==> src/rtl/csa_shared_add_sequencer_if.sv <==
// rtl/csa_shared_add_sequencer_if.sv - requester and result channels of the shared-adder sequencer
interface csa_shared_add_sequencer_if #(
  parameter int WIDTH = 16
);
  logic             req0_valid;
  logic             req0_ready;
  logic [WIDTH-1:0] req0_a;
  logic [WIDTH-1:0] req0_b;
  logic             req0_cin;

  logic             req1_valid;
  logic             req1_ready;
  logic [WIDTH-1:0] req1_a;
  logic [WIDTH-1:0] req1_b;
  logic             req1_cin;

  logic             res_valid;
  logic             res_ready;
  logic             res_id;
  logic [WIDTH-1:0] res_sum;
  logic             res_cout;

  modport master (
    output req0_valid, req0_a, req0_b, req0_cin,
    input  req0_ready,
    output req1_valid, req1_a, req1_b, req1_cin,
    input  req1_ready,
    input  res_valid, res_id, res_sum, res_cout,
    output res_ready
  );

  modport slave (
    input  req0_valid, req0_a, req0_b, req0_cin,
    output req0_ready,
    input  req1_valid, req1_a, req1_b, req1_cin,
    output req1_ready,
    output res_valid, res_id, res_sum, res_cout,
    input  res_ready
  );
endinterface

==> src/rtl/csa_shared_add_sequencer.sv <==
// rtl/csa_shared_add_sequencer.sv - two requesters share one 4-bit carry-select adder, nibble-serial
module carry_select_adder (
  input  logic [3:0] a,
  input  logic [3:0] b,
  input  logic       cin,
  output logic [3:0] sum,
  output logic       cout
);
  logic [1:0] lo_s;
  logic       lo_c;
  logic [1:0] hi_s0;
  logic [1:0] hi_s1;
  logic       hi_c0;
  logic       hi_c1;

  function automatic logic [2:0] add2(input logic [1:0] x, input logic [1:0] y, input logic c);
    logic       c1;
    logic [1:0] s;
    s[0] = x[0] ^ y[0] ^ c;
    c1   = (x[0] & y[0]) | (c & (x[0] ^ y[0]));
    s[1] = x[1] ^ y[1] ^ c1;
    return {(x[1] & y[1]) | (c1 & (x[1] ^ y[1])), s};
  endfunction

  // Upper pair is precomputed for both carries and picked by the lower carry.
  assign {lo_c, lo_s}   = add2(a[1:0], b[1:0], cin);
  assign {hi_c0, hi_s0} = add2(a[3:2], b[3:2], 1'b0);
  assign {hi_c1, hi_s1} = add2(a[3:2], b[3:2], 1'b1);
  assign sum  = {(lo_c ? hi_s1 : hi_s0), lo_s};
  assign cout = lo_c ? hi_c1 : hi_c0;
endmodule

module csa_shared_add_sequencer #(
  parameter int WIDTH = 16
) (
  input logic clk,
  input logic rst_n,
  csa_shared_add_sequencer_if.slave bus
);
  localparam int NIB = WIDTH / 4;
  localparam int CW  = (NIB > 1) ? $clog2(NIB) : 1;
  localparam logic [CW-1:0] LAST = CW'(NIB - 1);

  typedef enum logic [1:0] {IDLE, CALC, HOLD} state_t;

  state_t           state;
  logic [WIDTH-1:0] op_a;
  logic [WIDTH-1:0] op_b;
  logic             op_id;
  logic             carry;
  logic             last_grant;
  logic [CW-1:0]    nib_cnt;

  logic             res_valid;
  logic             res_id;
  logic [WIDTH-1:0] res_sum;
  logic             res_cout;

  logic             gnt_any;
  logic             gnt_id;
  logic             take;
  logic [3:0]       add_a;
  logic [3:0]       add_b;
  logic [3:0]       add_sum;
  logic             add_cout;

  // Round-robin: on a tie the requester that did not win last time goes first.
  always_comb begin
    gnt_any = bus.req0_valid | bus.req1_valid;
    gnt_id  = 1'b0;
    if (bus.req0_valid && bus.req1_valid) begin
      gnt_id = ~last_grant;
    end else if (bus.req1_valid) begin
      gnt_id = 1'b1;
    end
  end

  assign take           = rst_n && (state == IDLE) && gnt_any;
  assign bus.req0_ready = take && !gnt_id;
  assign bus.req1_ready = take && gnt_id;

  assign add_a = op_a[4*nib_cnt +: 4];
  assign add_b = op_b[4*nib_cnt +: 4];

  carry_select_adder u_adder (
    .a    (add_a),
    .b    (add_b),
    .cin  (carry),
    .sum  (add_sum),
    .cout (add_cout)
  );

  always_ff @(posedge clk) begin
    if (!rst_n) begin
      state      <= IDLE;
      op_a       <= '0;
      op_b       <= '0;
      op_id      <= 1'b0;
      carry      <= 1'b0;
      last_grant <= 1'b1;
      nib_cnt    <= '0;
      res_valid  <= 1'b0;
      res_id     <= 1'b0;
      res_sum    <= '0;
      res_cout   <= 1'b0;
    end else begin
      case (state)
        IDLE: begin
          if (take) begin
            op_a       <= gnt_id ? bus.req1_a : bus.req0_a;
            op_b       <= gnt_id ? bus.req1_b : bus.req0_b;
            carry      <= gnt_id ? bus.req1_cin : bus.req0_cin;
            op_id      <= gnt_id;
            last_grant <= gnt_id;
            nib_cnt    <= '0;
            state      <= CALC;
          end
        end
        CALC: begin
          res_sum[4*nib_cnt +: 4] <= add_sum;
          carry                   <= add_cout;
          nib_cnt                 <= nib_cnt + CW'(1);
          if (nib_cnt == LAST) begin
            res_cout  <= add_cout;
            res_id    <= op_id;
            res_valid <= 1'b1;
            state     <= HOLD;
          end
        end
        HOLD: begin
          if (bus.res_ready) begin
            res_valid <= 1'b0;
            state     <= IDLE;
          end
        end
        default: state <= IDLE;
      endcase
    end
  end

  assign bus.res_valid = res_valid;
  assign bus.res_id    = res_id;
  assign bus.res_sum   = res_sum;
  assign bus.res_cout  = res_cout;
endmodule

==> src/flat_wrapper.sv <==
// flat-port wrapper written by rule: the top's interface ports become plain ports
module csa_shared_add_sequencer_flat 
#(
  parameter int WIDTH = 16
)
  (clk, rst_n, bus_req0_valid, bus_req0_a, bus_req0_b, bus_req0_cin, bus_req0_ready, bus_req1_valid, bus_req1_a, bus_req1_b, bus_req1_cin, bus_req1_ready, bus_res_valid, bus_res_id, bus_res_sum, bus_res_cout, bus_res_ready);
  csa_shared_add_sequencer_if #(.WIDTH(WIDTH)) bus_i ();
  input logic clk;
  input logic rst_n;
  input wire logic [$bits(bus_i.req0_valid)-1:0] bus_req0_valid;
  input wire logic [$bits(bus_i.req0_a)-1:0] bus_req0_a;
  input wire logic [$bits(bus_i.req0_b)-1:0] bus_req0_b;
  input wire logic [$bits(bus_i.req0_cin)-1:0] bus_req0_cin;
  output wire logic [$bits(bus_i.req0_ready)-1:0] bus_req0_ready;
  input wire logic [$bits(bus_i.req1_valid)-1:0] bus_req1_valid;
  input wire logic [$bits(bus_i.req1_a)-1:0] bus_req1_a;
  input wire logic [$bits(bus_i.req1_b)-1:0] bus_req1_b;
  input wire logic [$bits(bus_i.req1_cin)-1:0] bus_req1_cin;
  output wire logic [$bits(bus_i.req1_ready)-1:0] bus_req1_ready;
  output wire logic [$bits(bus_i.res_valid)-1:0] bus_res_valid;
  output wire logic [$bits(bus_i.res_id)-1:0] bus_res_id;
  output wire logic [$bits(bus_i.res_sum)-1:0] bus_res_sum;
  output wire logic [$bits(bus_i.res_cout)-1:0] bus_res_cout;
  input wire logic [$bits(bus_i.res_ready)-1:0] bus_res_ready;
  assign bus_i.req0_valid = bus_req0_valid;
  assign bus_i.req0_a = bus_req0_a;
  assign bus_i.req0_b = bus_req0_b;
  assign bus_i.req0_cin = bus_req0_cin;
  assign bus_req0_ready = bus_i.req0_ready;
  assign bus_i.req1_valid = bus_req1_valid;
  assign bus_i.req1_a = bus_req1_a;
  assign bus_i.req1_b = bus_req1_b;
  assign bus_i.req1_cin = bus_req1_cin;
  assign bus_req1_ready = bus_i.req1_ready;
  assign bus_res_valid = bus_i.res_valid;
  assign bus_res_id = bus_i.res_id;
  assign bus_res_sum = bus_i.res_sum;
  assign bus_res_cout = bus_i.res_cout;
  assign bus_i.res_ready = bus_res_ready;
  csa_shared_add_sequencer #(.WIDTH(WIDTH)) u_core (.clk(clk), .rst_n(rst_n), .bus(bus_i));
endmodule
==> config.mk <==
export PLATFORM = asap7
export DESIGN_NAME = csa_shared_add_sequencer_flat
export DESIGN_NICKNAME = d
export VERILOG_FILES = /design/src/rtl/csa_shared_add_sequencer_if.sv /design/src/rtl/csa_shared_add_sequencer.sv /design/src/flat_wrapper.sv
export SDC_FILE = /design/constraint.sdc
export NUM_CORES = 1
export LEC_CHECK = 0
export BUFFER_PORTS_ARGS = -buffer_cell BUFx4_ASAP7_75t_R
export CAP_MARGIN = 30
export CORE_ASPECT_RATIO = 1.25
export CORE_MARGIN = 2
export CORE_UTILIZATION = 35
export CORNER = WC
export CTS_CLUSTER_SIZE = 40
export DETAILED_ROUTE_END_ITERATION = 6
export GPL_TIMING_DRIVEN = 1
export PLACE_DENSITY = 0.65
export SYNTH_ARGS = -nofsm -noshare
export SYNTH_HDL_FRONTEND = slang
export SYNTH_SLANG_ARGS = --single-unit
==> constraint.sdc <==
# times in ps, capacitances in fF
create_clock -name clk -period 997 [get_ports clk]
set_clock_uncertainty 5 [all_clocks]
set_input_delay 149.55 -clock clk [delete_from_list [all_inputs] [get_ports clk]]
set_output_delay 149.55 -clock clk [all_outputs]
set_load 5 [all_outputs]
==> asap7_excerpts/config.mk <==
# Some lines of asap7/config.mk
# The design's config.mk overrides what is set with ?=.
export DONT_USE_CELLS          = *x1p*_ASAP7* *xp*_ASAP7*
export DONT_USE_CELLS          += SDF* ICG*
export MIN_ROUTING_LAYER       ?= M2
export MIN_CLK_ROUTING_LAYER   ?= M4
export MAX_ROUTING_LAYER       ?= M7
==> asap7_excerpts/tech.lef <==
# Some lines of asap7/lef/asap7_tech_1x_201209.lef
LAYER M1
  TYPE ROUTING ;
  DIRECTION VERTICAL ;
  PITCH 0.036 ;
  WIDTH 0.018 ;
END M1
LAYER M2
  TYPE ROUTING ;
  DIRECTION HORIZONTAL ;
  WIDTH 0.018 ;
  PITCH 0.045 0.036 ;
END M2
LAYER M3
  TYPE ROUTING ;
  DIRECTION VERTICAL ;
  PITCH 0.036 ;
  WIDTH 0.018 ;
END M3
LAYER M4
  TYPE ROUTING ;
  DIRECTION HORIZONTAL ;
  PITCH 0.048 ;
  WIDTH 0.024 ;
END M4
LAYER M5
  TYPE ROUTING ;
  DIRECTION VERTICAL ;
  PITCH 0.048 ;
  WIDTH 0.024 ;
END M5
LAYER M6
  TYPE ROUTING ;
  DIRECTION HORIZONTAL ;
  PITCH 0.064 ;
  WIDTH 0.032 ;
END M6
LAYER M7
  TYPE ROUTING ;
  DIRECTION VERTICAL ;
  PITCH 0.064 ;
  WIDTH 0.032 ;
  TYPE ROUTING ;
  DIRECTION VERTICAL ;
END M7
# Some lines of asap7/lef/asap7sc7p5t_28_R_1x_220121a.lef
SITE asap7sc7p5t
  CLASS CORE ;
  SIZE 0.054 BY 0.270 ;
END asap7sc7p5t
==> asap7_excerpts/setRC.tcl <==
# Some lines of asap7/setRC.tcl
# kohm/um and fF/um, for estimates until the routed wires are extracted.
set_layer_rc -layer M2 -resistance 4.62311E-02 -capacitance 1.84542E-01
set_layer_rc -layer M3 -resistance 3.63251E-02 -capacitance 1.53955E-01
set_layer_rc -layer M4 -resistance 2.03083E-02 -capacitance 1.89434E-01
set_layer_rc -layer M5 -resistance 1.93005E-02 -capacitance 1.71593E-01
set_layer_rc -layer M6 -resistance 1.18619E-02 -capacitance 1.76146E-01
set_layer_rc -layer M7 -resistance 1.25311E-02 -capacitance 1.47030E-01
set_wire_rc -signal -resistance 3.23151E-02 -capacitance 1.73323E-01
set_wire_rc -clock -resistance 5.13971E-02 -capacitance 1.44549E-01
==> asap7_excerpts/cells.lib <==
/* An excerpt, not the whole library; the values are those that the flow read. It holds, for a
   selection of cell families, the type with the most instances after synthesis (run 1). It also
   covers part of the worst setup path after synthesis (run 1). Delay tables are given for some arcs
   of that path. The other tables are samples, cut to their first index points. Units and nominal
   conditions, the same in each file, are given once. Other cells, attributes and tables are
   omitted. */
/* asap7/lib/NLDM/asap7sc7p5t_AO_RVT_SS_nldm_211120.lib.gz */
library (asap7sc7p5t_AO_RVT_SS_nldm_211120) {
  delay_model : table_lookup;
  capacitive_load_unit (1,ff);
  leakage_power_unit : "1pW";
  time_unit : "1ps";
  voltage_unit : "1V";
  input_threshold_pct_fall : 50;
  input_threshold_pct_rise : 50;
  nom_temperature : 100;
  nom_voltage : 0.63;
  output_threshold_pct_fall : 50;
  output_threshold_pct_rise : 50;
  slew_lower_threshold_pct_fall : 10;
  slew_lower_threshold_pct_rise : 10;
  slew_upper_threshold_pct_fall : 90;
  slew_upper_threshold_pct_rise : 90;
  operating_conditions (PVT_0P63V_100C) {
    process : 1;
    temperature : 100;
    voltage : 0.63;
  }
  cell (AO21x1_ASAP7_75t_R) {
    area : 0.08748;
    leakage_power () {
      value : 1595.57;
    }
    pin (Y) {
      direction : output;
      function : "(A1 * A2) + (B)";
    }
    pin (A1) {
      direction : input;
      capacitance : 0.514506;
    }
    pin (A2) {
      direction : input;
      capacitance : 0.528252;
    }
    pin (B) {
      direction : input;
      capacitance : 0.529141;
    }
  }
}
/* asap7/lib/NLDM/asap7sc7p5t_INVBUF_RVT_SS_nldm_220122.lib.gz */
library (asap7sc7p5t_INVBUF_RVT_SS_nldm_211120) {
  lu_table_template (delay_template_7x7_x1) {
    variable_1 : input_net_transition;
    variable_2 : total_output_net_capacitance;
  }
  cell (BUFx12f_ASAP7_75t_R) {
    area : 0.26244;
    pin (Y) {
      direction : output;
      function : "A";
      timing () {
        related_pin : "A";
        timing_sense : positive_unate;
        timing_type : combinational;
        cell_fall (delay_template_7x7_x1) {
          index_1 ("5, 10, 20, 40, 80, 160, 320");
          index_2 ("5.76, 11.52, 23.04, 46.08, 92.16, 184.32, 368.64");
          values ( \
            "23.6918, 27.183, 32.9669, 43.2012, 62.624, 100.929, 177.244", \
            "25.4986, 28.969, 34.8363, 45.0602, 64.4995, 102.77, 179.099", \
            "29.0593, 32.5401, 38.3437, 48.5893, 68.0338, 106.332, 182.655", \
            "35.9052, 39.4659, 45.3064, 55.5714, 74.96, 113.255, 189.539", \
            "45.8674, 49.6192, 55.7432, 66.1975, 85.6424, 123.823, 200.111", \
            "59.0847, 63.2252, 69.7302, 80.5908, 100.303, 138.447, 214.637", \
            "76.0352, 80.6907, 87.8992, 99.342, 119.361, 157.613, 233.772" \
          );
        }
      }
    }
    pin (A) {
      direction : input;
      capacitance : 2.17579;
    }
  }
  cell (BUFx2_ASAP7_75t_R) {
    area : 0.0729;
    leakage_power () {
      value : 1885.9;
    }
    pin (Y) {
      direction : output;
      function : "A";
    }
    pin (A) {
      direction : input;
      capacitance : 0.5065;
    }
  }
}
/* asap7/lib/NLDM/asap7sc7p5t_OA_RVT_SS_nldm_211120.lib.gz */
library (asap7sc7p5t_OA_RVT_SS_nldm_211120) {
  lu_table_template (delay_template_7x7_x1) {
    variable_1 : input_net_transition;
    variable_2 : total_output_net_capacitance;
  }
  power_lut_template (power_template_7x7_x1) {
    variable_1 : input_transition_time;
    variable_2 : total_output_net_capacitance;
  }
  cell (OA211x2_ASAP7_75t_R) {
    area : 0.11664;
    leakage_power () {
      value : 2244.72;
    }
    pin (Y) {
      direction : output;
      function : "(A1 * B * C) + (A2 * B * C)";
      internal_power () {
        related_pin : "C";
        when : "(!A1 * A2 * B)";
        rise_power (power_template_7x7_x1) {
          index_1 ("5, 10");
          index_2 ("1.44, 2.88");
          values ( \
            "0.144204, 0.147983", \
            "0.143526, 0.147316" \
          );
        }
      }
    }
    pin (A1) {
      direction : input;
      capacitance : 0.452518;
    }
    pin (A2) {
      direction : input;
      capacitance : 0.481403;
    }
    pin (B) {
      direction : input;
      capacitance : 0.364942;
    }
    pin (C) {
      direction : input;
      capacitance : 0.375156;
    }
  }
  cell (OA21x2_ASAP7_75t_R) {
    area : 0.10206;
    pin (Y) {
      direction : output;
      function : "(A1 * B) + (A2 * B)";
      timing () {
        related_pin : "A2";
        timing_sense : positive_unate;
        timing_type : combinational;
        cell_fall (delay_template_7x7_x1) {
          index_1 ("5, 10, 20, 40, 80, 160, 320");
          index_2 ("1.44, 2.88, 5.76, 11.52, 23.04, 46.08, 92.16");
          values ( \
            "36.3542, 41.6425, 50.3107, 65.4492, 93.8916, 149.887, 261.491", \
            "37.5115, 42.8057, 51.4947, 66.6282, 95.089, 151.069, 262.691", \
            "40.2472, 45.5464, 54.2292, 69.3836, 97.8438, 153.856, 265.462", \
            "46.4492, 51.7218, 60.1648, 75.3019, 103.77, 159.76, 271.35", \
            "56.8295, 62.3002, 71.2346, 86.4536, 114.849, 170.728, 282.341", \
            "70.5312, 76.339, 85.5369, 101.148, 129.934, 185.633, 297.183", \
            "88.6394, 95.0506, 104.884, 120.912, 149.792, 206.081, 318.103" \
          );
        }
      }
    }
    pin (A1) {
      direction : input;
      capacitance : 0.513005;
    }
    pin (A2) {
      direction : input;
      capacitance : 0.542924;
    }
    pin (B) {
      direction : input;
      capacitance : 0.531608;
    }
  }
}
/* asap7/lib/NLDM/asap7sc7p5t_SEQ_RVT_SS_nldm_220123.lib */
library (asap7sc7p5t_SEQ_RVT_SS_nldm_220123) {
  lu_table_template (delay_template_7x7) {
    variable_1 : input_net_transition;
    variable_2 : total_output_net_capacitance;
  }
  power_lut_template (passive_power_template_7x1) {
    variable_1 : input_transition_time;
  }
  cell (DFFHQNx1_ASAP7_75t_R) {
    area : 0.2916;
    leakage_power () {
      value : 3148.24;
    }
    pin (QN) {
      direction : output;
      function : "IQN";
      timing () {
        related_pin : "CLK";
        timing_sense : non_unate;
        timing_type : rising_edge;
        cell_fall (delay_template_7x7) {
          index_1 ("5, 10, 20, 40, 80, 160, 320");
          index_2 ("0.72, 1.44, 2.88, 5.76, 11.52, 23.04, 46.08");
          values ( \
            "68.9433, 77.2515, 90.3294, 109.369, 140.568, 197.644, 309.42", \
            "70.7562, 79.0601, 92.1511, 111.196, 142.39, 199.458, 311.233", \
            "74.375, 82.6789, 95.7604, 114.813, 145.952, 203.077, 314.854", \
            "81.2066, 89.5065, 102.591, 121.647, 152.842, 209.916, 321.694", \
            "91.8459, 100.137, 113.216, 132.27, 163.476, 220.554, 332.333", \
            "106.723, 115.02, 128.135, 147.19, 178.431, 235.508, 347.295", \
            "127.73, 135.986, 149.019, 168.13, 199.333, 256.593, 368.331" \
          );
        }
      }
    }
    pin (CLK) {
      direction : input;
      capacitance : 0.446638;
      internal_power () {
        when : "(!D * !QN)";
        fall_power (passive_power_template_7x1) {
          index_1 ("5, 10");
          values ( \
            "0.451302, 0.449199" \
          );
        }
      }
    }
    pin (D) {
      direction : input;
      capacitance : 0.524726;
    }
    ff (IQN,IQNN) {
      clocked_on : "CLK";
      next_state : "!D";
    }
  }
}
/* asap7/lib/NLDM/asap7sc7p5t_SIMPLE_RVT_SS_nldm_211120.lib.gz */
library (asap7sc7p5t_SIMPLE_RVT_SS_nldm_211120) {
  cell (NAND2x1_ASAP7_75t_R) {
    area : 0.08748;
    leakage_power () {
      value : 1019.9;
    }
    pin (Y) {
      direction : output;
      function : "(!A) + (!B)";
    }
    pin (A) {
      direction : input;
      capacitance : 0.924899;
    }
    pin (B) {
      direction : input;
      capacitance : 0.924444;
    }
  }
}
Word level (Yosys, flattened, before mapping):

Index checks and enable logic that the tools add are counted.

* flip-flop bits (word level): 58
* logic and storage cells: 80

* add/sub/neg operators: 2
* bitwise logic cells: 24
* reduce and logical (&&, ||, !) cells: 14
* shift-type cells: 4
* equal/unequal tests: 6
* mux-type cells: 19

Operator list (number)
* $neg A4 Y34: 1
* $shift A4 B34 Y16 const A: 1
* $shiftx A4 B34 Y16: 1
* $mux W16: 2
* $shiftx A16 B5 Y4: 2
* $bwmux W16: 1
* $mux W2: 5
* $and A1 B1 Y1: 8
* $xor A1 B1 Y1: 8
* $mux W1: 7
* $or A1 B1 Y1: 6
* $pmux W2 S3: 1
* $reduce_and A2 Y1: 3
* $reduce_and A3 Y1: 2
* $logic_and A1 B1 Y1: 5
* $eq A2 B2 Y1 const B: 2
* $ne A2 B1 Y1 const B: 2
* $pmux W1 S2: 2
* $pmux W2 S2: 1
* $reduce_bool A2 Y1: 2
* $add A2 B1 Y2 const B: 1
* $eq A2 B1 Y1 const B: 1
* $logic_not A2 Y1: 1
* $ne A2 B2 Y1 const B: 1
* 2 further kinds: 3

Longest topological paths before layout:

Gate-level depths: netlist (run 1).

* depth in word-level cells: 9
* mapped depth: 16

By module:

A second synthesis (run 1) with hierarchy kept.

* cells, all modules: 413
* area total of the unflattened synthesis: 48.653 um2

By module, submodules not included
* csa_shared_add_sequencer: area each 47.298 um2, seq. area each 16.913 um2, cells each 401, instances 1
* carry_select_adder: area each 1.356 um2, seq. area each 0.000 um2, cells each 12, instances 1

Worst setup path after synthesis (run 1):

OpenSTA, ideal clock, no wires.

* path kind: register -> register
* start: register u_core.nib_cnt[1]
* end: register u_core.res_sum[15] (netlist: u_core.bus.res_sum[15])
* path slack: 213.0 ps
* cell stages (with the launch flop): 17
* clock period less this slack: 784.0 ps
* required time: 983.5 ps
* buffers on the path: 5
* library setup time: 8.5 ps
* arrival time: 770.5 ps
* cell sequence: DFFHQNx1 -> BUFx6f -> BUFx12f -> BUFx2 -> BUFx2 -> AND2x2 -> AO21x1 -> OA21x2 -> FAx1 -> FAx1 -> INVx1 -> MAJx2 -> FAx1 -> INVx1 -> OR3x1 -> OA211x2 -> BUFx2

* cells in the longest elaborated chain, start to end: 9
* elaborated cells between the ends (all ways): 24

Ends and longest elaborated chain
* from (decl): line csa_shared_add_sequencer.sv:52 `logic [CW-1:0] nib_cnt;`
* from (signal assigned): line csa_shared_add_sequencer.sv:122 `nib_cnt <= nib_cnt + CW'(1);`
* $shiftx A16 B5 Y4 (on tied branches): line csa_shared_add_sequencer.sv:82, csa_shared_add_sequencer.sv:83
* $xor A1 B1 Y1: line csa_shared_add_sequencer.sv:19, csa_shared_add_sequencer.sv:20
* $and A1 B1 Y1: line csa_shared_add_sequencer.sv:20 `c1 = (x[0] & y[0]) | (c & (x[0] ^ y[0]));`
* $or A1 B1 Y1: line csa_shared_add_sequencer.sv:20
* $and A1 B1 Y1: line csa_shared_add_sequencer.sv:22 `return {(x[1] & y[1]) | (c1 & (x[1] ^ y[1])), s};`
* $or A1 B1 Y1: line csa_shared_add_sequencer.sv:22
* $mux W2: line csa_shared_add_sequencer.sv:29 `assign sum = {(lo_c ? hi_s1 : hi_s0), lo_s};`
* $shiftx A4 B34 Y16: line csa_shared_add_sequencer.sv:120 `res_sum[4*nib_cnt +: 4] <= add_sum;`
* $bwmux W16 (*): line csa_shared_add_sequencer.sv:120
* to (signal, indexed assignment): line csa_shared_add_sequencer.sv:120
* to (decl): line csa_shared_add_sequencer.sv:56 `logic [WIDTH-1:0] res_sum;`

Every way passes the cells marked *; elsewhere a longest branch is shown, timed or not.
A chain may end at the register's enable or synchronous reset.

Worst setup path after layout (run 1):

Ends and elaborated chain as after synthesis.

Cells and area after synthesis (run 1), for the excerpt's cell types:

Cells by type
* BUFx2: number 60, total area 4.374 um2
* DFFHQNx1: number 58, total area 16.913 um2
* AO21x1: number 54, total area 4.724 um2
* OA211x2: number 50, total area 5.832 um2
* NAND2x1: number 42, total area 3.674 um2
* OA21x2: number 11, total area 1.123 um2
* BUFx12f: number 1, total area 0.262 um2
* other types (21): number 152, total area 12.947 um2
* all cells: number 428, total area 49.849 um2

Worst setup path after synthesis (run 1), arc by arc:

OpenSTA, ideal clock, no wires.

* path kind: register -> register
* clock arrival at the launching flip-flop: 0.0 ps

Arc by arc
* DFFHQNx1: timing arc CLK->QN, transitions rise->fall, slew at the input 0.0 ps, load 1.12 fF, cell delay 71.7 ps, output arrival 71.7 ps
* BUFx6f: timing arc A->Y, transitions fall->fall, slew at the input 35.8 ps, load 6.77 fF, cell delay 38.7 ps, output arrival 110.4 ps
* BUFx12f: timing arc A->Y, transitions fall->fall, slew at the input 19.1 ps, load 5.00 fF, cell delay 28.3 ps, output arrival 138.7 ps
* BUFx2: timing arc A->Y, transitions fall->fall, slew at the input 12.1 ps, load 6.90 fF, cell delay 45.5 ps, output arrival 184.2 ps
* BUFx2: timing arc A->Y, transitions fall->fall, slew at the input 41.0 ps, load 5.27 fF, cell delay 51.5 ps, output arrival 235.6 ps
* AND2x2: timing arc B->Y, transitions fall->fall, slew at the input 33.5 ps, load 0.53 fF, cell delay 35.6 ps, output arrival 271.3 ps
* AO21x1: timing arc B->Y, transitions fall->fall, slew at the input 11.4 ps, load 0.54 fF, cell delay 31.8 ps, output arrival 303.0 ps
* OA21x2: timing arc A2->Y, transitions fall->fall, slew at the input 14.1 ps, load 1.84 fF, cell delay 40.1 ps, output arrival 343.1 ps
* FAx1: timing arc B->CON, transitions fall->rise, slew at the input 20.0 ps, load 1.39 fF, cell delay 44.2 ps, output arrival 387.3 ps
* FAx1: timing arc CI->CON, transitions rise->fall, slew at the input 75.9 ps, load 2.29 fF, cell delay 57.8 ps, output arrival 445.1 ps
* INVx1: timing arc A->Y, transitions fall->rise, slew at the input 70.6 ps, load 0.56 fF, cell delay 23.2 ps, output arrival 468.3 ps
* MAJx2: timing arc A->Y, transitions rise->rise, slew at the input 28.1 ps, load 1.39 fF, cell delay 39.0 ps, output arrival 507.2 ps
* FAx1: timing arc CI->SN, transitions rise->rise, slew at the input 19.7 ps, load 2.43 fF, cell delay 102.1 ps, output arrival 609.4 ps
* INVx1: timing arc A->Y, transitions rise->fall, slew at the input 127.9 ps, load 0.96 fF, cell delay 32.7 ps, output arrival 642.0 ps
* OR3x1: timing arc B->Y, transitions fall->fall, slew at the input 36.8 ps, load 0.36 fF, cell delay 46.5 ps, output arrival 688.6 ps
* OA211x2: timing arc B->Y, transitions fall->fall, slew at the input 15.5 ps, load 0.51 fF, cell delay 52.1 ps, output arrival 740.7 ps
* BUFx2: timing arc A->Y, transitions fall->fall, slew at the input 19.7 ps, load 0.52 fF, cell delay 29.9 ps, output arrival 770.5 ps

* arrival time: 770.5 ps
* required time: 983.5 ps
* path slack: 213.0 ps

==> flow_summary.rst, run 1 <==
.. list-table::
   :header-rows: 1

   * - Metric
     - Value
   * - Height of the die
     - 17.34 µm
   * - Clock network fraction of design power
     - 0.237
   * - Outcome
     - finished, final reports clean
   * - Aggregate global-route resource usage
     - 0.05277
   * - Post-synthesis sequential area ratio
     - 0.3393
   * - Sum of negative setup slack
     - 0 ps
   * - Dominant combinational cell family by area after synthesis
     - compound AO/OA/AOI/OAI gates
   * - Clock tree root buffer cell
     - BUFx4_ASAP7_75t_R
   * - Synthesized instance count
     - approximately 430
   * - Floorplan core area
     - approximately 140 µm²
   * - M4 wirelength from detailed routing
     - ~91 µm
   * - Clock latency on the worst-skew pair
     - slightly below 90 ps
   * - Post-route M2 wirelength
     - ~410 µm
   * - Maximum count of clock buffers along a single path
     - 2
   * - Simple-gate area share of the yosys netlist
     - 0.2123
   * - Starting Density
     - 0.3634
   * - Total number of placement rows
     - 48
   * - Half-perimeter wire length after detailed placement
     - 857.5 µm
   * - Overall power after layout
     - roughly 0.00015 W
   * - Total length of routed M3 wires
     - between 400 and 500 µm
   * - Total I/O pin count
     - 92
   * - Grt total ovfl
     - 0
   * - Die outline width
     - between 10 and 15 µm
   * - Time the final worst path needs with I/O delays and setup
     - between 800 and 900 ps
   * - Worst setup path category
     - reg2reg
   * - Share of synthesized cell area in full adder, half adder and majority cells
     - 0.01492
   * - Slew Limit Headroom
     - 0.2955
   * - Setup repair after global routing missed its margin
     - false
   * - Placed insts
     - about 550
   * - Syn Nets
     - between 500 and 600
   * - Area share of the largest cell type after synthesis
     - 0.3393
   * - Number of levels the H-tree was split into
     - 3
   * - Mean area per synthesized cell
     - 0.1165 µm²
   * - Switching share of power
     - 0.3000
   * - Largest cells by area after synthesis
     - DFFHQNx1_ASAP7_75t_R, OA211x2_ASAP7_75t_R, AO21x1_ASAP7_75t_R
   * - Number of setup violations in the final report
     - 0
   * - CP endpoint kind
     - flip-flop
   * - Via count of the first global-routing pass
     - roughly 3400
   * - Netlist area before placement
     - roughly 50 µm²
   * - XOR/XNOR share of the synthesized area
     - 0
   * - Int Pwr
     - roughly 0.00011 W
   * - Pre-antenna DRT Iters
     - 3
   * - Flop pwr share
     - 0.439
   * - TritonCTS clock tree
     - built
   * - Crit path launch type
     - flip-flop
   * - List of most frequent post-synthesis cells
     - BUFx2_ASAP7_75t_R, DFFHQNx1_ASAP7_75t_R, AO21x1_ASAP7_75t_R
   * - Maximum achievable frequency
     - 1.227 GHz
   * - Post-cts hold buffer count
     - 0
   * - Area growth from synthesis to final layout
     - 15.59%
   * - Inserted Clock Buffers
     - 9
   * - Switching pwr
     - ~0.000046 W
   * - Most common cell in the synthesized netlist
     - BUFx2_ASAP7_75t_R
   * - # port buffers
     - between 90 and 100
   * - ANT nets after route
     - 0
   * - Library cell occupying the most area in the post-synthesis netlist
     - DFFHQNx1_ASAP7_75t_R
   * - Arrival time at the worst endpoint
     - 895 ps
   * - YS warnings
     - 1
   * - Uppermost routed layer
     - M5
   * - Primary flip-flop cell chosen by synthesis mapping
     - DFFHQNx1_ASAP7_75t_R
   * - Area enclosed by the die boundary
     - around 250 µm²
   * - Pwr/cell area
     - 2686 nW/µm²
   * - Count of vias placed by the detailed router
     - 3500
   * - Static power due to leakage
     - approximately 760 nW
   * - Share of flip-flops with an asynchronous set or reset after synthesis
     - 0
   * - Class of the tightest hold or removal check
     - reg2reg
   * - Unique masters post-synth
     - 28
   * - Global placement routability congestion
     - around 0.55
   * - DR vias/cell
     - 6.239
   * - Slew at the pin closest to its max-slew limit
     - between 200 and 250 ps
   * - Average wire per cell in the routed design
     - roughly 1.9 µm
   * - Number of failing hold endpoints at the final stage
     - 0
   * - Compound-Gate Fraction of Synth Area
     - 0.2732
   * - Clock sink count
     - a little under 60
   * - Worst vdd rail ir drop
     - between 0.001 and 0.0015 V
   * - Largest net degree at the start of global routing
     - between 50 and 60
   * - Post-cts gate resize count
     - 0
   * - Detailed Route WL
     - about 1100 µm
   * - Final net count
     - 534
   * - First-pass GRT wire length
     - roughly 1700 µm
   * - Gate power share
     - 0.323
   * - Share of post-route cells with drive strength above 1
     - 0.4796
   * - Post-synthesis sequential element count
     - 58
   * - Final number of max-transition violations
     - 0
   * - Post-CTS Setup Repair Bufs
     - 0
   * - Ant. Diodes
     - 0
   * - Clock transition at the registers of the reported paths
     - 28 ps
   * - # Max-Cap Violations
     - 0
   * - Final instance count without filler cells
     - ~560
   * - Number of DRC markers after the initial detailed-route iteration
     - a little over 70
   * - Final critical-path share of the clock period
     - 0.8177
   * - Required arrival time at the worst endpoint
     - roughly 1100 ps
   * - Largest fanout of any net on the critical path
     - 21
   * - DRC violations left
     - 0
-- worst max-delay path: stages, from the launching register on --
cell,delay (ps)
DFFHQNx2_ASAP7_75t_R,150
INVx1_ASAP7_75t_R,111
AO21x1_ASAP7_75t_R,48
OR2x2_ASAP7_75t_R,28
OA21x2_ASAP7_75t_R,35
FAx1_ASAP7_75t_R,32
FAx1_ASAP7_75t_R,66
INVx1_ASAP7_75t_R,25
MAJx2_ASAP7_75t_R,46
FAx1_ASAP7_75t_R,120
INVx1_ASAP7_75t_R,39
OR3x1_ASAP7_75t_R,48
OA211x2_ASAP7_75t_R,54
-- per-layer routing --
metal	vias to the layer above	GRT usage
M7	-	0
M6	0	0
M1	1453	-
M2	1827	0.1043
M5	0	0.03500
M3	155	0.09707
M4	65	0.02382
-- per-stage QoR --
stage / setup slack, ps / hold slack, ps / area [µm²] / utilization
global route: 153.5 / 89.36 / 57.62 / 0.4201
finish: 181.8 / 84.65 / 57.62 / 0.4201
CTS: 183.9 / 84.39 / 57.62 / 0.4201
floorplan: 213.0 / 80.58 / 49.85 / -
detailed placement: 185.8 / 84.19 / 56.15 / 0.4093
global placement: 201.2 / 82.36 / 56.15 / 0.4093
-- sequential cells by signal, summed over array words and instances, names as in the netlist --
register	count
u_core.last_grant	1
u_core.bus.res_sum	16
u_core.bus.res_cout	1
u_core.bus.res_valid	1
u_core.bus.res_id	1
u_core.nib_cnt	2
u_core.op_id	1
u_core.carry	1
u_core.op_a	16
u_core.state	2
u_core.op_b	16
-- kinds of logic (layout without fill, tap and decap cells) --
group	count (synthesis)	after routing
and+or+nand+nor	118	118
AOI/OAI and AO/OA	131	131
buffers and inverters	117	154
DFF	58	58
adders and majority gates	4	4
-- layout by cell type, fill, tap and decap left out --
| cell | count |
|---|---|
| AND2x2_ASAP7_75t_R | 38 |
| AND3x1_ASAP7_75t_R | 11 |
| AO21x1_ASAP7_75t_R | 54 |
| AO22x1_ASAP7_75t_R | 3 |
| AO32x1_ASAP7_75t_R | 2 |
| AOI21x1_ASAP7_75t_R | 5 |
| BUFx2_ASAP7_75t_R | 8 |
| BUFx3_ASAP7_75t_R | 1 |
| BUFx4_ASAP7_75t_R | 100 |
| BUFx4f_ASAP7_75t_R | 1 |
| DFFHQNx1_ASAP7_75t_R | 57 |
| DFFHQNx2_ASAP7_75t_R | 1 |
| FAx1_ASAP7_75t_R | 3 |
| INVx1_ASAP7_75t_R | 42 |
| INVx2_ASAP7_75t_R | 2 |
| MAJx2_ASAP7_75t_R | 1 |
| NAND2x1_ASAP7_75t_R | 42 |
| NAND2x2_ASAP7_75t_R | 1 |
| NAND3x1_ASAP7_75t_R | 1 |
| NOR2x1_ASAP7_75t_R | 2 |
| OA211x2_ASAP7_75t_R | 50 |
| OA21x2_ASAP7_75t_R | 11 |
| OAI21x1_ASAP7_75t_R | 5 |
| OAI22x1_ASAP7_75t_R | 1 |
| OR2x2_ASAP7_75t_R | 8 |
| OR3x1_ASAP7_75t_R | 6 |
| OR3x2_ASAP7_75t_R | 1 |
| OR4x1_ASAP7_75t_R | 8 |
-- worst paths after layout --
path / from / end / slack [ps] / cells after the start
max: u_core.nib_cnt[1]$_SDFFE_PN0P_ / u_core.bus.res_sum[15]$_SDFFE_PN0P_ / 182 / 12
max reg2reg: u_core.nib_cnt[1]$_SDFFE_PN0P_ / u_core.bus.res_sum[15]$_SDFFE_PN0P_ / 182 / 12
min: u_core.last_grant$_SDFFE_PN1P_ / u_core.last_grant$_SDFFE_PN1P_ / 85 / 1
min reg2reg: u_core.last_grant$_SDFFE_PN1P_ / u_core.last_grant$_SDFFE_PN1P_ / 85 / 1
-- power by group through the flow --
stage	logic (W)	clock network (W)	registers (W)
after floorplan	0.0000457	0	0.0000678
after global placement	0.0000500	0	0.0000700
after detailed placement	0.0000504	0	0.0000700
after CTS	0.0000505	0.0000371	0.0000681
after global routing	0.0000529	0.0000390	0.0000684
final	0.0000500	0.0000367	0.0000680
-- area by class of cell --
cell class,instances,area [µm²]
Multi-Input combinational cell,253,24.95
Inverter,44,1.954
Sequential cell,58,16.93
Tap cell,96,2.799
Clock buffer,16,1.473
Fill cell,727,79.55
Timing Repair Buffer,94,9.521
Note: power is estimated with default switching activity, not from simulation.
==> run 2, diff against run 1 <==
--- a/config.mk
+++ b/config.mk
@@ -5,6 +5,7 @@
 export SDC_FILE = /design/constraint.sdc
 export NUM_CORES = 1
 export LEC_CHECK = 0
+export ABC_AREA = 1
 export BUFFER_PORTS_ARGS = -buffer_cell BUFx4_ASAP7_75t_R
 export CAP_MARGIN = 30
 export CORE_ASPECT_RATIO = 1.25
@@ -14,7 +15,7 @@
 export CTS_CLUSTER_SIZE = 40
 export DETAILED_ROUTE_END_ITERATION = 6
 export GPL_TIMING_DRIVEN = 1
-export PLACE_DENSITY = 0.65
+export PLACE_DENSITY = 0.66
 export SYNTH_ARGS = -nofsm -noshare
 export SYNTH_HDL_FRONTEND = slang
 export SYNTH_SLANG_ARGS = --single-unit
==> constraint.sdc (replaced) <==
# times in ps, capacitances in fF
create_clock -name clk -period 845 [get_ports clk]
set_clock_uncertainty 5 [all_clocks]
set_input_delay 126.75 -clock clk [delete_from_list [all_inputs] [get_ports clk]]
set_output_delay 126.75 -clock clk [all_outputs]
set_load 5 [all_outputs]
==> flow_summary.rst, run 2 <==
.. list-table::
   :header-rows: 1

   * - Metric
     - Value
   * - Post-cts hold buffer count
     - 0 (unchanged)
   * - Top delay family on crit path
     - adder cells
   * - Most frequent standard cell in the layout excluding fill and tap cells
     - BUFx4_ASAP7_75t_R
   * - Post-cts gate resize count
     - 0 (unchanged)
   * - Global placement routability congestion
     - 0.5850 (+7.1%)
   * - Via count of the first global-routing pass
     - 3189 (-5.6%)
   * - Pwr/cell area
     - 2773 nW/µm² (+3.2%)
   * - Total length of routed M3 wires
     - 483 µm (-1.6%)
   * - Leading cell types in the layout, fill and taps excluded
     - BUFx4_ASAP7_75t_R, INVx1_ASAP7_75t_R, DFFHQNx1_ASAP7_75t_R, OA21x2_ASAP7_75t_R
   * - Largest net degree at the start of global routing
     - 34 (-40%)
   * - Maximum achievable frequency
     - 1.427 GHz (+16%)
   * - Aggregate global-route resource usage
     - 0.05528 (+0.002509)
   * - Half-perimeter wire length after detailed placement
     - 893.1 µm (+4.2%)
   * - Biggest regs
     - u_core.bus.res_sum (16), u_core.op_a (16), u_core.op_b (16)
   * - Unique masters post-synth
     - 29 (+3.6%)
   * - First-pass GRT wire length
     - 1679 µm (-1.0%)
   * - Area enclosed by the die boundary
     - 240.9 µm² (-5.4%)
   * - Clock transition at the registers of the reported paths
     - 29 ps (about the same)
   * - Static power due to leakage
     - 760.6 nW (about the same)
   * - Number of levels the H-tree was split into
     - 3 (unchanged)
   * - Uppermost routed layer
     - M5
   * - Slew Limit Headroom
     - 0.3374 (+0.04190)
   * - Crit-path slowest cell
     - DFFHQNx1_ASAP7_75t_R
   * - ANT nets after route
     - 0 (unchanged)
   * - Slew at the pin closest to its max-slew limit
     - 212.0 ps (-13.41 ps)
   * - Count of vias placed by the detailed router
     - 3335 (-4.7%)
   * - Height of the die
     - 16.86 µm (-2.8%)
   * - YS warnings
     - 1 (unchanged)
   * - Crit-path cells
     - INVx4 > NOR2x1 > AOI22x1 > OA211x2 > FAx1 > FAx1 > OAI21x1 > AND2x2 > FAx1 > AO21x1 > AOI21x1
   * - Final Util
     - 0.4466 (+0.02652)
   * - Worst vdd rail ir drop
     - 0.001176 V (+14%)
   * - Largest fanout of any net on the critical path
     - 8 (-62%)
   * - Post-synthesis sequential element count
     - 58 (unchanged)
   * - Area growth from synthesis to final layout
     - 24.91%
   * - Clock sink count
     - 58 (unchanged)
   * - Largest cells by area after synthesis
     - DFFHQNx1_ASAP7_75t_R, AOI21x1_ASAP7_75t_R, AOI22x1_ASAP7_75t_R
   * - Final number of max-transition violations
     - 0 (unchanged)
   * - Area share of the largest cell type after synthesis
     - 0.3652 (+0.02596)
   * - Final critical-path share of the clock period
     - 0.8295 (+0.01181)
   * - Post-route M2 wirelength
     - 402 µm (-2.2%)
   * - Number of failing hold endpoints at the final stage
     - 0 (unchanged)
   * - Clock latency on the worst-skew pair
     - 88 ps (about the same)
   * - Die outline width
     - 14.29 µm (-2.6%)
   * - Maximum count of clock buffers along a single path
     - 2 (unchanged)
   * - Final net count
     - 531 (-0.56%)
   * - Crit path launch type
     - flip-flop
   * - Required arrival time at the worst endpoint
     - 906 ps (-171 ps)
   * - Total number of placement rows
     - 47 (-2.1%)
   * - Inserted Clock Buffers
     - 9 (unchanged)
   * - Class of the tightest hold or removal check
     - reg2reg
   * - Most common cell on crit path
     - FAx1_ASAP7_75t_R
   * - Post-synthesis sequential area ratio
     - 0.3652 (+0.02596)
   * - M4 wirelength from detailed routing
     - 97 µm (+6.6%)
   * - Syn Nets
     - 444 (-12%)
   * - Final setup margin
     - 144.1 ps (-37.70 ps)
   * - DRC violations left
     - 0 (unchanged)
   * - Mean area per synthesized cell
     - 0.1252 µm² (+7.5%)
   * - Peak per-stage delay on the critical path
     - 126 ps (-24 ps)
   * - Ant. Diodes
     - 0 (unchanged)
   * - Netlist area before placement
     - 46.31 µm² (-7.1%)
   * - # Max-Cap Violations
     - 0 (unchanged)
   * - Hold slack
     - 72.38 ps (-12.27 ps)
   * - Clock tree root buffer cell
     - BUFx4_ASAP7_75t_R
   * - Grt total ovfl
     - 0 (unchanged)
   * - Library cell occupying the most area in the post-synthesis netlist
     - DFFHQNx1_ASAP7_75t_R
   * - Worst setup path category
     - reg2reg
   * - List of most frequent post-synthesis cells
     - INVx1_ASAP7_75t_R, DFFHQNx1_ASAP7_75t_R, OA21x2_ASAP7_75t_R
   * - Synthesized instance count
     - 370 (-14%)
   * - Share of flip-flops with an asynchronous set or reset after synthesis
     - 0 (unchanged)
   * - # port buffers
     - 91 (unchanged)
   * - Number of DRC markers after the initial detailed-route iteration
     - 70 (-1.4%)
   * - Post-CTS Setup Repair Bufs
     - 0 (unchanged)
   * - Time the final worst path needs with I/O delays and setup
     - 700.9 ps (-114.3 ps)
   * - Number of setup violations in the final report
     - 0 (unchanged)
   * - Sum of negative setup slack
     - 0 ps (unchanged)
   * - Critical path buffer and inverter count
     - 1 (-2)
   * - TritonCTS clock tree
     - built
   * - Total I/O pin count
     - 92 (unchanged)
   * - Share of post-route cells with drive strength above 1
     - 0.3688 (-0.1108)
   * - Setup repair after global routing missed its margin
     - false
   * - Starting Density
     - 0.3575 (-0.005876)
   * - DR vias/cell
     - 6.009 (-3.7%)
   * - Worst slack after detailed placement
     - 146.9 ps (-38.91 ps)
   * - Arrival time at the worst endpoint
     - 762 ps (-133 ps)
   * - Most common cell in the synthesized netlist
     - INVx1_ASAP7_75t_R
   * - Floorplan core area
     - 129.5 µm² (-5.6%)
   * - Detailed Route WL
     - 1072 µm (-1.5%)
   * - Primary flip-flop cell chosen by synthesis mapping
     - DFFHQNx1_ASAP7_75t_R
   * - Average wire per cell in the routed design
     - 1.932 µm (-0.41%)
   * - Pre-antenna DRT Iters
     - 4 (+1)
   * - Outcome
     - finished, final reports clean
   * - CP endpoint kind
     - flip-flop
-- run 2: cell types whose count changed in the layout (fill, tap and decap cells not counted), moves of 7 or more --
cell / delta
OAI21x1_ASAP7_75t_R: +8
OR4x1_ASAP7_75t_R: -8
INVx1_ASAP7_75t_R: +26
AOI22x1_ASAP7_75t_R: +22
AOI21x1_ASAP7_75t_R: +23
OA21x2_ASAP7_75t_R: +20
AO21x1_ASAP7_75t_R: -26
AND2x2_ASAP7_75t_R: -31
NOR2x2_ASAP7_75t_R: +7
NAND2x1_ASAP7_75t_R: -23
OA211x2_ASAP7_75t_R: -47
NOR2x1_ASAP7_75t_R: +23
OR2x2_ASAP7_75t_R: -8
-- run 2: layout make-up --
class | instances | area (µm²)
Multi-Input combinational cell | 217 | 23.50
Timing Repair Buffer | 95 | 9.579
Clock buffer | 14 | 1.545
Sequential cell | 58 | 16.91
Inverter | 76 | 3.485
Tap cell | 94 | 2.741
Fill cell | 699 | 71.68
Clock inverter | 1 | 0.07290
-- run 2: final timing paths --
path	endpoint	slack, ps	startpoint	depth (start not counted)
worst max register to register	u_core.bus.res_sum[7]$_SDFFE_PN0P_	144	u_core.nib_cnt[0]$_SDFFE_PN0P_	11
worst min-delay path	u_core.bus.res_sum[5]$_SDFFE_PN0P_	72	u_core.bus.res_sum[5]$_SDFFE_PN0P_	1
worst min register to register	u_core.bus.res_sum[5]$_SDFFE_PN0P_	72	u_core.bus.res_sum[5]$_SDFFE_PN0P_	1
worst max-delay path	u_core.bus.res_sum[7]$_SDFFE_PN0P_	144	u_core.nib_cnt[0]$_SDFFE_PN0P_	11
-- run 2: cells by family after synthesis --
| group | Yosys count | synth area share |
|---|---|---|
| fa+ha+maj | 3 | 0.01322 |
| buf+inv | 95 | 0.1272 |
| compound gates | 136 | 0.3344 |
| flops | 58 | 0.3652 |
| simple gates | 78 | 0.1599 |
-- run 2: where the power goes --
group          leakage [nW]  switching, W  total [W]  internal [W]
logic                   579     0.0000208  0.0000396     0.0000183
registers               155    0.00000326  0.0000739     0.0000705
clock network          26.8     0.0000217  0.0000468     0.0000251
total                   761     0.0000458   0.000160      0.000114
-- run 2: routing by layer --
layer | GRT usage | up-vias
M6 | 0 | 0
M5 | 0.03329 | 0
M3 | 0.1026 | 183
M4 | 0.02503 | 64
M7 | 0 | -
M2 | 0.1108 | 1711
M1 | - | 1377
-- run 2: through the flow --
| stage | total power [W] | instance area [µm²] | cells |
|---|---|---|---|
| floorplan | 0.0001062 | 46.31 | 370 |
| global placement | 0.0001160 | 56.22 | 540 |
| CTS | 0.0001620 | 57.84 | 555 |
| finish | 0.0001604 | 57.84 | 555 |
| global route | 0.0001662 | 57.84 | 555 |
| detailed placement | 0.0001162 | 56.22 | 540 |
==> run 3, diff against run 2 <==
==> constraint.sdc (replaced) <==
# times in ps, capacitances in fF
create_clock -name clk -period 678 [get_ports clk]
set_clock_uncertainty 5 [all_clocks]
set_input_delay 101.7 -clock clk [delete_from_list [all_inputs] [get_ports clk]]
set_output_delay 101.7 -clock clk [all_outputs]
set_load 5 [all_outputs]
==> flow_summary.rst, run 3 (synthesis results as in run 2) <==
.. list-table::
   :header-rows: 1

   * - Metric
     - Value
   * - Share of post-route cells with drive strength above 1
     - 0.3825 (+0.01372)
   * - Count of vias placed by the detailed router
     - 3348 (+0.39%)
   * - Placed insts
     - 544 (+0.74%)
   * - Flop pwr share
     - 0.459 (-0.002)
   * - Largest fanout of any net on the critical path
     - 6 (-2)
   * - Pwr/cell area
     - 3424 nW/µm² (+23%)
   * - Final net count
     - 537 (+1.1%)
   * - DRC violations left
     - 0 (unchanged)
   * - Average wire per cell in the routed design
     - 1.932 µm (about the same)
   * - Slew Limit Headroom
     - 0.3363 (-0.001102)
   * - Starting Density
     - 0.3575 (unchanged)
   * - Half-perimeter wire length after detailed placement
     - 903.8 µm (+1.2%)
   * - Reg2reg path depth
     - 12 (+1)
   * - Pre-antenna DRT Iters
     - 3 (-1)
   * - Number of failing hold endpoints at the final stage
     - 0 (unchanged)
   * - Time the final worst path needs with I/O delays and setup
     - 648.9 ps (-52.04 ps)
   * - Aggregate global-route resource usage
     - 0.05496 (-0.0003149)
   * - Total number of placement rows
     - 47 (unchanged)
   * - Biggest regs
     - u_core.bus.res_sum (16), u_core.op_a (16), u_core.op_b (16)
   * - CP endpoint kind
     - flip-flop
   * - Final instance count without filler cells
     - 562 (+1.3%)
   * - Largest net degree at the start of global routing
     - 27 (-21%)
   * - Crit path launch type
     - flip-flop
   * - Reg-to-reg endpoint
     - u_core.bus.res_sum[11]$_SDFFE_PN0P_
   * - Worst vdd rail ir drop
     - 0.001372 V (+17%)
   * - Total I/O pin count
     - 92 (unchanged)
   * - Global placement routability congestion
     - 0.5800 (-0.85%)
   * - Clock network fraction of design power
     - 0.286 (-0.006)
   * - Via count of the first global-routing pass
     - 3246 (+1.8%)
   * - Slew at the pin closest to its max-slew limit
     - 212.4 ps (+0.3527 ps)
   * - Clock tree root buffer cell
     - BUFx4_ASAP7_75t_R
   * - Global routing usage on M4
     - 0.02327 (-0.001765)
   * - Crit path to
     - u_core.bus.res_sum[11]$_SDFFE_PN0P_
   * - Switching pwr
     - 0.00005807 W (+27%)
   * - First-pass GRT wire length
     - 1672 µm (-0.42%)
   * - Global routing's busiest layer
     - M2
   * - Worst reg2reg setup slack
     - 29 ps (-115 ps)
   * - Hold slack
     - 47.31 ps (-25.07 ps)
   * - Maximum count of clock buffers along a single path
     - 2 (unchanged)
   * - Maximum achievable frequency
     - 1.541 GHz (+8.0%)
   * - Int Pwr
     - 0.0001413 W (+24%)
   * - Outcome
     - finished, final reports clean
   * - Grt total ovfl
     - 0 (unchanged)
   * - Clock latency on the worst-skew pair
     - 88 ps (about the same)
   * - GR M3 Demand/Resource
     - 0.1042 (+0.001609)
   * - Min-Delay Path Depth
     - 3 (+2)
   * - Number of setup violations in the final report
     - 0 (unchanged)
   * - Clock sink count
     - 58 (unchanged)
   * - Floorplan core area
     - 129.5 µm² (unchanged)
   * - Gate power share
     - 0.255 (+0.008)
   * - Ant. Diodes
     - 0 (unchanged)
   * - # port buffers
     - 91 (unchanged)
   * - Height of the die
     - 16.86 µm (unchanged)
   * - Number of levels the H-tree was split into
     - 3 (unchanged)
   * - Static power due to leakage
     - 773.5 nW (+1.7%)
   * - DR vias/cell
     - 5.957 (-0.86%)
   * - TritonCTS clock tree
     - built
   * - Number of DRC markers after the initial detailed-route iteration
     - 47 (-33%)
   * - Instance area at placement
     - 56.69 µm² (+0.83%)
   * - Clock transition at the registers of the reported paths
     - 29 ps (about the same)
   * - Area enclosed by the die boundary
     - 240.9 µm² (unchanged)
   * - Final number of max-transition violations
     - 0 (unchanged)
   * - M2 Resource Use GR
     - 0.1089 (-0.001905)
   * - Leading cell types in the layout, fill and taps excluded
     - BUFx4_ASAP7_75t_R, INVx1_ASAP7_75t_R, DFFHQNx1_ASAP7_75t_R, OA21x2_ASAP7_75t_R
   * - Area growth from synthesis to final layout
     - 26.23%
   * - Detailed Route WL
     - 1086 µm (+1.3%)
   * - Setup repair after global routing missed its margin
     - false
   * - ANT nets after route
     - 0 (unchanged)
   * - Non-Filler Cell Area, Final
     - 58.45 µm² (+1.1%)
   * - Worst setup path category
     - reg2reg
   * - # Max-Cap Violations
     - 0 (unchanged)
   * - Die outline width
     - 14.29 µm (unchanged)
   * - RR Startpoint
     - u_core.nib_cnt[0]$_SDFFE_PN0P_
   * - Class of the tightest hold or removal check
     - in2reg
   * - Switching share of power
     - 0.2901 (+0.004769)
   * - Worst setup startpoint
     - u_core.nib_cnt[0]$_SDFFE_PN0P_
   * - Required arrival time at the worst endpoint
     - 741 ps (-165 ps)
   * - Inserted Clock Buffers
     - 9 (unchanged)
   * - Final critical-path share of the clock period
     - 0.9571 (+0.1276)
   * - Most frequent standard cell in the layout excluding fill and tap cells
     - BUFx4_ASAP7_75t_R
   * - Arrival time at the worst endpoint
     - 711 ps (-50 ps)
run 3: how the worst min path moves through the flow:
stage,startpoint,endpoint
2_1_floorplan,u_core.op_a[4]$_SDFFE_PN0P_,u_core.op_a[4]$_SDFFE_PN0P_
4_1_cts,bus_req0_a[0],u_core.op_a[0]$_SDFFE_PN0P_
5_1_grt,bus_req0_a[0],u_core.op_a[0]$_SDFFE_PN0P_
3_5_place_dp,u_core.op_b[9]$_SDFFE_PN0P_,u_core.op_b[9]$_SDFFE_PN0P_
6_report,bus_req0_a[4],u_core.op_a[4]$_SDFFE_PN0P_
3_3_place_gp,u_core.op_b[9]$_SDFFE_PN0P_,u_core.op_b[9]$_SDFFE_PN0P_
run 3: metal layers:
| metal | part of all wire | wire, µm | vias up |
|---|---|---|---|
| M6 | 0 | 0 | 0 |
| M2 | 0.38 | 408 | 1729 |
| M4 | 0.086 | 93 | 57 |
| M3 | 0.45 | 494 | 172 |
| M7 | 0 | 0 | - |
| M1 | - | - | 1390 |
| M5 | 0.083 | 90 | 0 |
run 3: power by group through the flow:
stage | Sequential [W] | Clock, W | Combinational, W
3_5_place_dp | 0.0000950 | 0 | 0.0000510
3_3_place_gp | 0.0000950 | 0 | 0.0000507
6_report | 0.0000919 | 0.0000572 | 0.0000510
2_1_floorplan | 0.0000943 | 0 | 0.0000384
4_1_cts | 0.0000921 | 0.0000580 | 0.0000511
5_1_grt | 0.0000922 | 0.0000608 | 0.0000536
run 3: stage by stage:
stage	power, W	setup TNS, ps	setup slack (ps)	utilization
global route	0.0002066	0	4.230	0.4513
CTS	0.0002012	0	0.7493	0.4502
finish	0.0002001	0	29.12	0.4513
detailed placement	0.0001460	-30.09	-8.009	0.4377
floorplan	0.0001327	-11.92	-2.980	-
global placement	0.0001457	0	5.978	0.4377
run 3: layout make-up:
type | count | area (µm²)
Multi-Input combinational cell | 217 | 23.62
Clock buffer | 15 | 1.531
Clock inverter | 1 | 0.07290
Sequential cell | 58 | 16.93
Timing Repair Buffer | 101 | 10.02
Inverter | 76 | 3.543
Fill cell | 698 | 71.06
Tap cell | 94 | 2.741
run 3: worst max-delay path, stage by stage, from the launching register on:
cell and delay (ps):
DFFHQNx1_ASAP7_75t_R 93, BUFx2_ASAP7_75t_R 62, NOR2x1_ASAP7_75t_R 49, INVx1_ASAP7_75t_R 27
OA211x2_ASAP7_75t_R 48, FAx1_ASAP7_75t_R 36, FAx1_ASAP7_75t_R 58, OAI21x1_ASAP7_75t_R 43
AND2x2_ASAP7_75t_R 46, FAx1_ASAP7_75t_R 59, BUFx2_ASAP7_75t_R 43, AO21x1_ASAP7_75t_R 38
AOI21x1_ASAP7_75t_R 20
run 3: repair_timing:
item | CTS | global route
gates resized for setup | 1 | 0
setup buffers | 0 | 2
gates cloned | 0 | 0
pin swaps | 0 | 1
hold buffers | 0 | 0
setup endpoints to repair | 4 | 4
